File: config.mk
export PLATFORM = asap7
export DESIGN_NAME = clkdiv_ctrl
export DESIGN_NICKNAME = d
export VERILOG_FILES = /design/src/rtl/clkdiv_pkg.sv /design/src/rtl/clkdiv_core.sv /design/src/rtl/clkdiv_ctrl.sv
export SDC_FILE = /design/constraint.sdc
export NUM_CORES = 1
export LEC_CHECK = 0
export BUFFER_PORTS_ARGS = -buffer_cell BUFx2_ASAP7_75t_R
export CORE_MARGIN = 1.5
export CORE_UTILIZATION = 60
export CORNER = TC
export CTS_CLUSTER_DIAMETER = 30
export DETAILED_ROUTE_END_ITERATION = 8
export PLACE_DENSITY = 0.92
export RECOVER_POWER = 100
export SETUP_SLACK_MARGIN = 15.0
export SYNTH_ARGS = -nofsm -noshare
export SYNTH_HDL_FRONTEND = slang
export SYNTH_SLANG_ARGS = --single-unit
export TNS_END_PERCENT = 5
File: constraint.sdc
# times in ps, capacitances in fF
create_clock -name clock -period 520 [get_ports clock]
set_input_delay 52 -clock clock [delete_from_list [all_inputs] [get_ports clock]]
set_output_delay 52 -clock clock [all_outputs]
set_load 3 [all_outputs]
File: src/rtl/clkdiv_pkg.sv
// Shared types and helpers for the programmable clock divider.
package clkdiv_pkg;

    typedef enum logic [1:0] {
        STOP  = 2'd0,
        RUN   = 2'd1,
        DRAIN = 2'd2
    } state_e;

    localparam int unsigned DIV_MIN = 2;

    // Divisors of 0 or 1 cannot form a period with both a high and a low phase.
    function automatic int unsigned clamp_div(input int unsigned value);
        return (value < DIV_MIN) ? DIV_MIN : value;
    endfunction

endpackage

File: src/rtl/clkdiv_core.sv
// Period counter with registered divided waveform and end-of-period tick.
// Outputs are computed from the next counter value so that div_out and tick
// line up with the cycle in which the counter holds that value.
module clkdiv_core
    import clkdiv_pkg::*;
#(
    parameter int CNT_W = 8
) (
    input  logic             clock,
    input  logic             reset_n,
    input  logic             en,
    input  logic [CNT_W-1:0] div,
    output logic             boundary,
    output logic             div_out,
    output logic             tick
);

    logic [CNT_W-1:0] cnt_q, cnt_d;
    logic             active_q, active_d;
    logic             div_out_q, div_out_d;
    logic             tick_q, tick_d;
    logic [CNT_W-1:0] high_cnt;
    logic [CNT_W-1:0] last_cnt;

    assign high_cnt = div - (div >> 1);
    assign last_cnt = div - 1'b1;
    assign boundary = active_q && (cnt_q == last_cnt);

    // Next counter value and the waveform/tick that value implies.
    always_comb begin
        cnt_d     = '0;
        active_d  = en;
        if (en && active_q && !boundary) begin
            cnt_d = cnt_q + 1'b1;
        end
        div_out_d = en && (cnt_d < high_cnt);
        tick_d    = en && (cnt_d == last_cnt);
    end

    // Counter and output registers; reset kills any period in flight.
    always_ff @(posedge clock or negedge reset_n) begin
        if (!reset_n) begin
            cnt_q     <= '0;
            active_q  <= 1'b0;
            div_out_q <= 1'b0;
            tick_q    <= 1'b0;
        end else begin
            cnt_q     <= cnt_d;
            active_q  <= active_d;
            div_out_q <= div_out_d;
            tick_q    <= tick_d;
        end
    end

    assign div_out = div_out_q;
    assign tick    = tick_q;

endmodule

File: src/rtl/clkdiv_ctrl.sv
// Run-time programmable clock divider: run/drain/stop FSM plus a one-deep
// divisor holding register that is only applied at a period boundary.
module clkdiv_ctrl
    import clkdiv_pkg::*;
#(
    parameter int CNT_W     = 8,
    parameter int RESET_DIV = 2
) (
    input  logic             clock,
    input  logic             reset_n,
    input  logic             run,
    input  logic             cfg_valid,
    input  logic [CNT_W-1:0] cfg_div,
    output logic             cfg_ready,
    output logic             div_out,
    output logic             tick,
    output logic [CNT_W-1:0] cur_div,
    output logic             busy
);

    state_e           state_q, state_d;
    logic [CNT_W-1:0] pend_q, pend_d;
    logic             pend_valid_q, pend_valid_d;
    logic [CNT_W-1:0] cur_div_q, cur_div_d;
    logic             boundary;
    logic             en;
    logic             handshake;
    logic             apply_pend;

    // Next state, divisor hand-over and capture of a newly offered divisor.
    always_comb begin
        state_d      = state_q;
        pend_d       = pend_q;
        pend_valid_d = pend_valid_q;
        cur_div_d    = cur_div_q;

        case (state_q)
            STOP:    if (run) state_d = RUN;
            RUN:     if (!run) state_d = DRAIN;
            DRAIN: begin
                if (run) begin
                    state_d = RUN;
                end else if (boundary) begin
                    state_d = STOP;
                end
            end
            default: state_d = STOP;
        endcase

        en = (state_d != STOP);

        handshake  = cfg_valid && !pend_valid_q;
        apply_pend = pend_valid_q && ((state_q == STOP) || boundary);

        if (apply_pend) begin
            cur_div_d    = pend_q;
            pend_valid_d = 1'b0;
        end
        if (handshake) begin
            pend_d       = CNT_W'(clamp_div(32'(cfg_div)));
            pend_valid_d = 1'b1;
        end
    end

    // FSM and configuration registers.
    always_ff @(posedge clock or negedge reset_n) begin
        if (!reset_n) begin
            state_q      <= STOP;
            pend_q       <= '0;
            pend_valid_q <= 1'b0;
            cur_div_q    <= CNT_W'(RESET_DIV);
        end else begin
            state_q      <= state_d;
            pend_q       <= pend_d;
            pend_valid_q <= pend_valid_d;
            cur_div_q    <= cur_div_d;
        end
    end

    clkdiv_core #(
        .CNT_W(CNT_W)
    ) u_core (
        .clock   (clock),
        .reset_n (reset_n),
        .en      (en),
        .div     (cur_div_q),
        .boundary(boundary),
        .div_out (div_out),
        .tick    (tick)
    );

    assign cfg_ready = !pend_valid_q;
    assign busy      = pend_valid_q;
    assign cur_div   = cur_div_q;

endmodule
### After elaboration in Yosys (flattened, before gate mapping)

Cells that the tools add are included.

* register bits: 30
* output and inout port bits: 12
* input bits: 12

* eq/ne operators: 4
* reductions and logical operators: 13
* mux-type cells: 9
* magnitude comparators: 2
* add/sub/neg operators: 3

Operator list (number)
* == test 8 bit: 2
* 2-to-1 mux 8 bit: 2
* adder 8 x 1 -> 8 bit, second input constant: 1
* less-than comparator 8 x 2 -> 1 bit, second input constant: 1
* less-than comparator 8 bit: 1
* 2-to-1 mux 2 bit: 4
* subtractor 8 x 1 -> 8 bit, second input constant: 1
* subtractor 8 x 7 -> 8 bit: 1
* logical AND 1 bit: 7
* one-hot mux 2 bit (3 select lines): 1
* nonzero test 2 bit: 2
* == test 2 x 1 -> 1 bit, second input constant: 1
* == test 2 bit, second input constant: 1
* logical NOT 1 bit: 2
* logical NOT 2 bit: 1
* 2-to-1 mux 1 bit: 2
* logical OR 1 bit: 1

### Longest topological paths before layout

Gate-level depths: netlist of the first run.

* word-level depth: 12
* gate-level depth with buffers: 11

### Cells and area by module

A second synthesis of the first run with hierarchy kept.

* cell total of the unflattened synthesis: 280
* area, all modules: 38.243 um2

By module, submodules not included
* clkdiv_core: area an instance 26.054 um2, times used 1, cells each 202
* clkdiv_ctrl: area an instance 12.189 um2, times used 1, cells each 78

### Worst setup path before layout of the first run

Ideal clock, no wire load.

* path kind: flip-flop to flip-flop
* start point: register cur_div_q[0] (netlist: cur_div[0])
* end point: register u_core.div_out_q (netlist: u_core.div_out)
* slack: 93.0 ps
* setup time: 8.5 ps
* arrival: 418.5 ps
* cell stages (with the launch flop): 12
* path buffers: 3
* cell sequence: DFFASRHQNx1 -> BUFx6f -> AND4x1 -> BUFx6f -> AOI211x1 -> OR4x1 -> OR5x1 -> BUFx3 -> NAND2x1 -> XNOR2x2 -> OR4x1 -> OA211x2

* word-level cells in the longest chain between the ends: 12
* elaborated cells on any way between the ends: 14
* those cells by class: add/sub: 2; order compare: 1; eq/ne: 1; mux: 4; reduce/logical: 6

RTL lines
* from (decl): line clkdiv_ctrl.sv:24 `logic [CNT_W-1:0] cur_div_q, cur_div_d;`
* from (signal assigned): line clkdiv_ctrl.sv:71 `cur_div_q <= CNT_W'(RESET_DIV);`
* from (signal assigned): line clkdiv_ctrl.sv:76 `cur_div_q <= cur_div_d;`
* subtractor 8 x 1 -> 8 bit: line clkdiv_core.sv:26 `assign last_cnt = div - 1'b1;`
* == test 8 bit: line clkdiv_core.sv:27 `assign boundary = active_q && (cnt_q == last_cnt);`
* logical AND 1 bit: line clkdiv_core.sv:27
* 2-to-1 mux 2 bit: line clkdiv_ctrl.sv:43 `end else if (boundary) begin`
* 2-to-1 mux 2 bit: line clkdiv_ctrl.sv:41 `if (run) begin`
* one-hot mux 2 bit (3 select lines): line clkdiv_ctrl.sv:37 `case (state_q)`
* nonzero test 2 bit: line clkdiv_ctrl.sv:50 `en = (state_d != STOP);`
* logical AND 1 bit (2 in a row): line clkdiv_core.sv:33 `if (en && active_q && !boundary) begin`
* 2-to-1 mux 8 bit: line clkdiv_core.sv:33
* less-than comparator 8 bit: line clkdiv_core.sv:36 `div_out_d = en && (cnt_d < high_cnt);`
* logical AND 1 bit (*): line clkdiv_core.sv:36
* net u_core.div_out_d: line clkdiv_core.sv:20 `logic div_out_q, div_out_d;`
* to (signal assigned): line clkdiv_core.sv:50 `div_out_q <= div_out_d;`
* to (decl): line clkdiv_core.sv:20

The timed path passes the listed nets; every way through them passes the cells marked *.
A chain may end at the register's enable or synchronous reset.

### Final worst setup path of the first run

* start point: register cur_div_q[3] (netlist: cur_div[3])
* end point: register u_core.div_out_q (netlist: u_core.div_out)

Same word-level chain as after synthesis.

==> results of run 1 <==
## worst max-delay path: stages, from the launching register on
cell	delay, ps
DFFASRHQNx1	81
AND4x1	64
AOI211x1	43
OR4x1	44
OR5x1	90
NAND2x1	44
XNOR2x2	42
OR4x1	32
OA211x2	32
## flip-flops by register name (all words and copies together), names as in the netlist
signal	count
cur_div	8
pend_q	8
u_core.cnt_q	8
state_q	2
busy	1
u_core.active_q	1
u_core.div_out	1
u_core.tick	1
## area by class of cell
cell class	count	area, um^2	share of cell area, %
timing repair buffer	27	1.968	5.054
multi-input combinational	181	20.81	53.43
sequential	30	11.37	29.20
clock buffer	8	0.8165	2.097
tap	54	1.575	4.043
tie	30	1.312	3.370
inverter	25	1.094	2.808
## cells in the mapped netlist, types with 3 or more instances
cell and n:
BUFx3 5, OA21x2 16, XOR2x2 13, XNOR2x2 30, AND4x1 5, AO32x1 3, DFFASRHQNx1 30, INVx1 25
OR2x2 6, OA211x2 5, NAND2x1 28, AO21x1 7, OR3x1 10, BUFx2 7, AND3x1 12, OAI21x1 6
AOI21x1 4, AND2x2 10, OR4x1 5, AND5x1 4, NOR2x1 4
## worst min path at each step
stage | from | to | slack (ps)
after floorplan | reset_n | cur_div[1]$_DFFE_PN1P_ | 25
after global placement | pend_q[1]$_DFFE_PN0P_ | pend_q[1]$_DFFE_PN0P_ | 59
after detailed placement | pend_q[1]$_DFFE_PN0P_ | pend_q[1]$_DFFE_PN0P_ | 60
after CTS | cfg_div[0] | pend_q[0]$_DFFE_PN0P_ | 17
after global routing | cfg_div[0] | pend_q[0]$_DFFE_PN0P_ | 14
final | cfg_div[0] | pend_q[0]$_DFFE_PN0P_ | 18
## power by group through the flow
stage | clock network [mW] | registers [mW] | logic, mW
2_1_floorplan | 0 | 0.0966 | 0.211
6_report | 0.0483 | 0.104 | 0.231
3_3_place_gp | 0 | 0.105 | 0.228
3_5_place_dp | 0 | 0.106 | 0.231
5_1_grt | 0.0510 | 0.105 | 0.240
4_1_cts | 0.0488 | 0.104 | 0.232
## cell usage in the layout, fill, tap and decap left out, drive strengths merged, types with 6 or more instances in the layout
cell type | synthesis | routed
BUF | 15 | 35
XNOR2 | 30 | 30
DFFASRHQN | 30 | 30
TIEHI | 1 | 30
NAND2 | 28 | 28
INV | 25 | 25
OA21 | 16 | 16
XOR2 | 13 | 13
AND3 | 12 | 12
AND2 | 10 | 10
OR3 | 10 | 10
AO21 | 7 | 7
OR2 | 6 | 6
OAI21 | 6 | 6
## metrics by stage
stage	std cells	util, %	area, um^2	setup WS (ps)
finish	355	70.66	38.94	39.36
global route	355	70.66	38.94	23.86
CTS	355	70.77	39.00	42.74
detailed placement	347	69.29	38.19	46.30
global placement	347	69.29	38.19	54.43
floorplan	281	-	35.94	93.02
## kinds of logic (layout without fill, tap and decap cells)
family / Yosys count / in the layout / share of synthesized area, %
adders and majority gates: 2 / 2 / 0.7569
AOI/OAI and AO/OA: 48 / 48 / 15.81
xor gates and xnor gates: 43 / 43 / 19.89
other: 1 / 30 / 0.1262
and+or+nand+nor: 88 / 88 / 23.55
buffers and inverters: 40 / 60 / 7.065
DFF: 30 / 30 / 32.80
## metal layers
metal | part of all wire (%) | up-vias
M7 | 0 | -
M4 | 12 | 21
M2 | 31 | 1285
M6 | 0 | 0
M3 | 53 | 173
M5 | 3.3 | 0
M1 | - | 911
==> run summary, run 1 <==
M3 Usage GRT: 15.92%
Rel. slew slack: 57.29%
share of cells above drive strength 1: 39.20%
largest area contributor in the netlist: DFFASRHQNx1
sequential fraction of the synthesis area: 32.80%
worst skew pair latency: 50 ps
Leak: 27.78 nW
Cells after Synth: 252
largest net degree at the start of global routing: 31
Avg Inst Size Synth: 0.1376 um^2
WL M2: 201 um
global route hottest layer: M3
Sw Share: 40.19%
Via density: 6.732
register share of total power: 27.2%
Post-layout nets: 312
post-DP HPWL: 528.3 um
status: finished clean
Initial Util: 62.91%
Vias: 2390
CP Max Fanout: 14
PD cells: 9837 nW/um^2
Hold Slack: 18.00 ps
cts repair resizes: 0
Tmin final: 480.6 ps
# IOs: 24
Yosys cell types: 33
port bufs: 23
Starting DRT DRC Count: 31
global-route wire length before repair: 1047 um
Synth top area share: 32.80%
CTS buffer count: 5
Post-CTS Setup Inserts: 0
core area: 55.11 um^2
Final Power: 383.1 uW
Gate power share: 60.2%
CTS tree: built
WL/cell: 1.808 um
DRC Markers: 0
largest cells by area after synthesis: DFFASRHQNx1, XNOR2x2, NAND2x1
Worst R2R End: u_core.div_out$_DFF_PN0_
fraction of synthesis flops using an asynchronous set or reset pin: 100.0%
RSZ-0062 raised after global routing: false
Max-Cap Viols: 0
vias in the first global route: 2228
M4 WL: 78 um
Cell Rows: 27
Hold Fails Final Rpt: 0
fill count: 256
Die Y: 10.60 um
area grow syn2layout: 12.32%
final setup TNS: 0 ps
CP Capture Type: flip-flop
GR Overflow Total: 0
number of cells on the worst reg-to-reg path: 8
die area: 112.4 um^2
setup violators final: 0
CP Launch Type: flip-flop
GRT Total Usage: 7.273%
Global Route M4 Usage: 2.669%
M3 WL: 341 um
Sw Pwr: 153.9 uW
Post-Syn Area: 34.67 um^2
Reg2Reg Launch Point: cur_div[3]$_DFFE_PN0P_
Pint: 229.1 uW
CP arrival: 526 ps
clock root cell: BUFx2
Slew @ Worst Pin: 136.7 ps
Critical Path RT: 566 ps
period utilization: 92.43%
Worst Setup SP: cur_div[3]$_DFFE_PN0P_
worst vdd ir: 0.002357 V
drt total wl: 642 um
clock network power share: 12.6%
crit path capture: u_core.div_out$_DFF_PN0_
Ant. Diodes: 0
hold buffer count at CTS: 0
WHS Path Cells: 2
Worst Hold Class: primary input to flip-flop
htree depth: 2
Final Slew Violations: 0
clock sinks: 30
Worst-path clk slew: 28 ps
clock skew: 4.756 ps
Max clock buf depth: 2
Die Wd: 10.60 um
ys flop type: DFFASRHQNx1
GP Congestion: 0.5361
Global Route M2 Usage: 14.43%
CP Class: flip-flop to flip-flop
number of detailed-routing iterations run before antenna repair: 4
Yosys Warn Count: 1
Antenna Nets Post-Route: 0
FMAX: 2081 MHz
reg-to-reg setup timing slack: 39 ps
FF+latch count, synth: 30
Power figures use the tool's default switching activity.
==> inputs of run 2 (changes only) <==
--- a/config.mk
+++ b/config.mk
@@ -11,7 +11,7 @@
 export CORNER = TC
 export CTS_CLUSTER_DIAMETER = 30
 export DETAILED_ROUTE_END_ITERATION = 8
-export PLACE_DENSITY = 0.92
+export PLACE_DENSITY = 0.85
 export RECOVER_POWER = 100
 export SETUP_SLACK_MARGIN = 15.0
 export SYNTH_ARGS = -nofsm -noshare
==> run 2 against run 1 <==
Compared with the run above: register-to-register slack barely moved; via count fell by 2.0%; clock skew barely moved; core utilization fell by 0.11 points; design area fell by 0.15%; hold slack got worse by 3.4 ps; critical path depth did not move; non-clock buffer count did not move; clock power fell by 3%; wire length fell by 5.5%; largest cell class unchanged; largest power group unchanged.
==> run summary, run 2 (synthesis gave the netlist of run 1 again) <==
period utilization: 92.22%
crit path capture: u_core.div_out$_DFF_PN0_
CP Max Fanout: 14
CP arrival: 528 ps
GRT Total Usage: 6.714%
most frequent cells in the layout: BUFx2, XNOR2x2, DFFASRHQNx1, TIEHIx1, NAND2x1
clock root cell: BUFx2
GP Congestion: 0.5643
drt total wl: 607 um
Starting DRT DRC Count: 55
Final Cell Area: 38.88 um^2
Die Wd: 10.60 um
number of detailed-routing iterations run before antenna repair: 3
dpl ws: 50.67 ps
Inst Count DP: 347
CP Class: flip-flop to flip-flop
largest net degree at the start of global routing: 31
GR Overflow Total: 0
final setup TNS: 0 ps
Antenna Nets Post-Route: 0
FMAX: 2085 MHz
clock sinks: 30
global-route wire length before repair: 969 um
Leak: 27.71 nW
commonest non-fill, non-tap cell in the layout: BUFx2
Max clock buf depth: 2
cts repair resizes: 0
post-DP HPWL: 495.7 um
fill count: 298
fin util: 70.56%
CTS tree: built
Final Instance Count excl. Fillers: 355
number of cells on the worst reg-to-reg path: 8
worst setup margin: 40.46 ps
htree depth: 2
Post-DP Area: 38.19 um^2
Critical Path RT: 568 ps
Hold Slack: 14.61 ps
Post-CTS Setup Inserts: 0
Final Slew Violations: 0
clock skew: 4.787 ps
Initial Util: 62.91%
CP Capture Type: flip-flop
Worst Hold Class: primary input to flip-flop
Final Power: 380.0 uW
Post-layout nets: 312
Worst Setup SP: cur_div[3]$_DFFE_PN0P_
port bufs: 23
Vias: 2343
CP Launch Type: flip-flop
hold buffer count at CTS: 0
Max-Cap Viols: 0
CTS buffer count: 5
Slew @ Worst Pin: 136.2 ps
hold wc startpoint: cfg_div[0]
core area: 55.11 um^2
share of cells above drive strength 1: 39.20%
Cell Rows: 27
# IOs: 24
worst skew pair latency: 52 ps
RSZ-0062 raised after global routing: false
DRC Markers: 0
Rel. slew slack: 57.44%
Hold Fails Final Rpt: 0
vias in the first global route: 2173
Worst-path clk slew: 32 ps
area grow syn2layout: 12.15%
Die Y: 10.60 um
reg-to-reg setup timing slack: 40 ps
status: finished clean
Reg2Reg Launch Point: cur_div[3]$_DFFE_PN0P_
setup violators final: 0
WHS Path Cells: 2
die area: 112.4 um^2
WL/cell: 1.710 um
Ant. Diodes: 0
Via density: 6.600
Worst R2R End: u_core.div_out$_DFF_PN0_
PD cells: 9772 nW/um^2
Tmin final: 479.5 ps
worst vdd ir: 0.001966 V
==> run 2: routing by layer <==
metal	part of all wire, %	wire length, um	global-route usage [%]	up-vias
M7	0	0	0	-
M5	2.5	15	1.827	0
M2	35	213	13.43	1275
M3	52	317	14.75	133
M4	9.9	60	2.416	24
M6	0	0	0	0
M1	-	-	-	911
==> run 2: worst min path at each step <==
stage	to	slack, ps
after floorplan	cur_div[1]$_DFFE_PN1P_	25
after global placement	pend_q[1]$_DFFE_PN0P_	60
after detailed placement	pend_q[1]$_DFFE_PN0P_	60
after CTS	pend_q[0]$_DFFE_PN0P_	13
after global routing	pend_q[0]$_DFFE_PN0P_	10
final	pend_q[0]$_DFFE_PN0P_	15
==> run 2: final cells by class <==
cell class / count / area, um^2 / area share (%)
multi-input cells: 181 / 20.81 / 53.51
well taps: 54 / 1.575 / 4.049
clock buffers: 6 / 0.5686 / 1.462
flip-flops and latches: 30 / 11.37 / 29.25
repair buffers: 27 / 1.968 / 5.062
inverters: 25 / 1.094 / 2.812
tie cells: 30 / 1.312 / 3.375
clock inverters: 2 / 0.1895 / 0.4874
==> run 2: power by group <==
group          internal (mW)  switching (mW)  total, mW
clock network         0.0200          0.0268     0.0468
registers             0.0812          0.0227      0.104
logic                  0.122           0.108      0.229
total                  0.223           0.157      0.380
==> run 2: critical path, cell delays in order (launching register included) <==
cell	delay, ps
DFFASRHQNx1	82
AND4x1	64
AOI211x1	44
OR4x1	46
OR5x1	90
NAND2x1	43
XNOR2x2	42
OR4x1	32
OA211x2	32
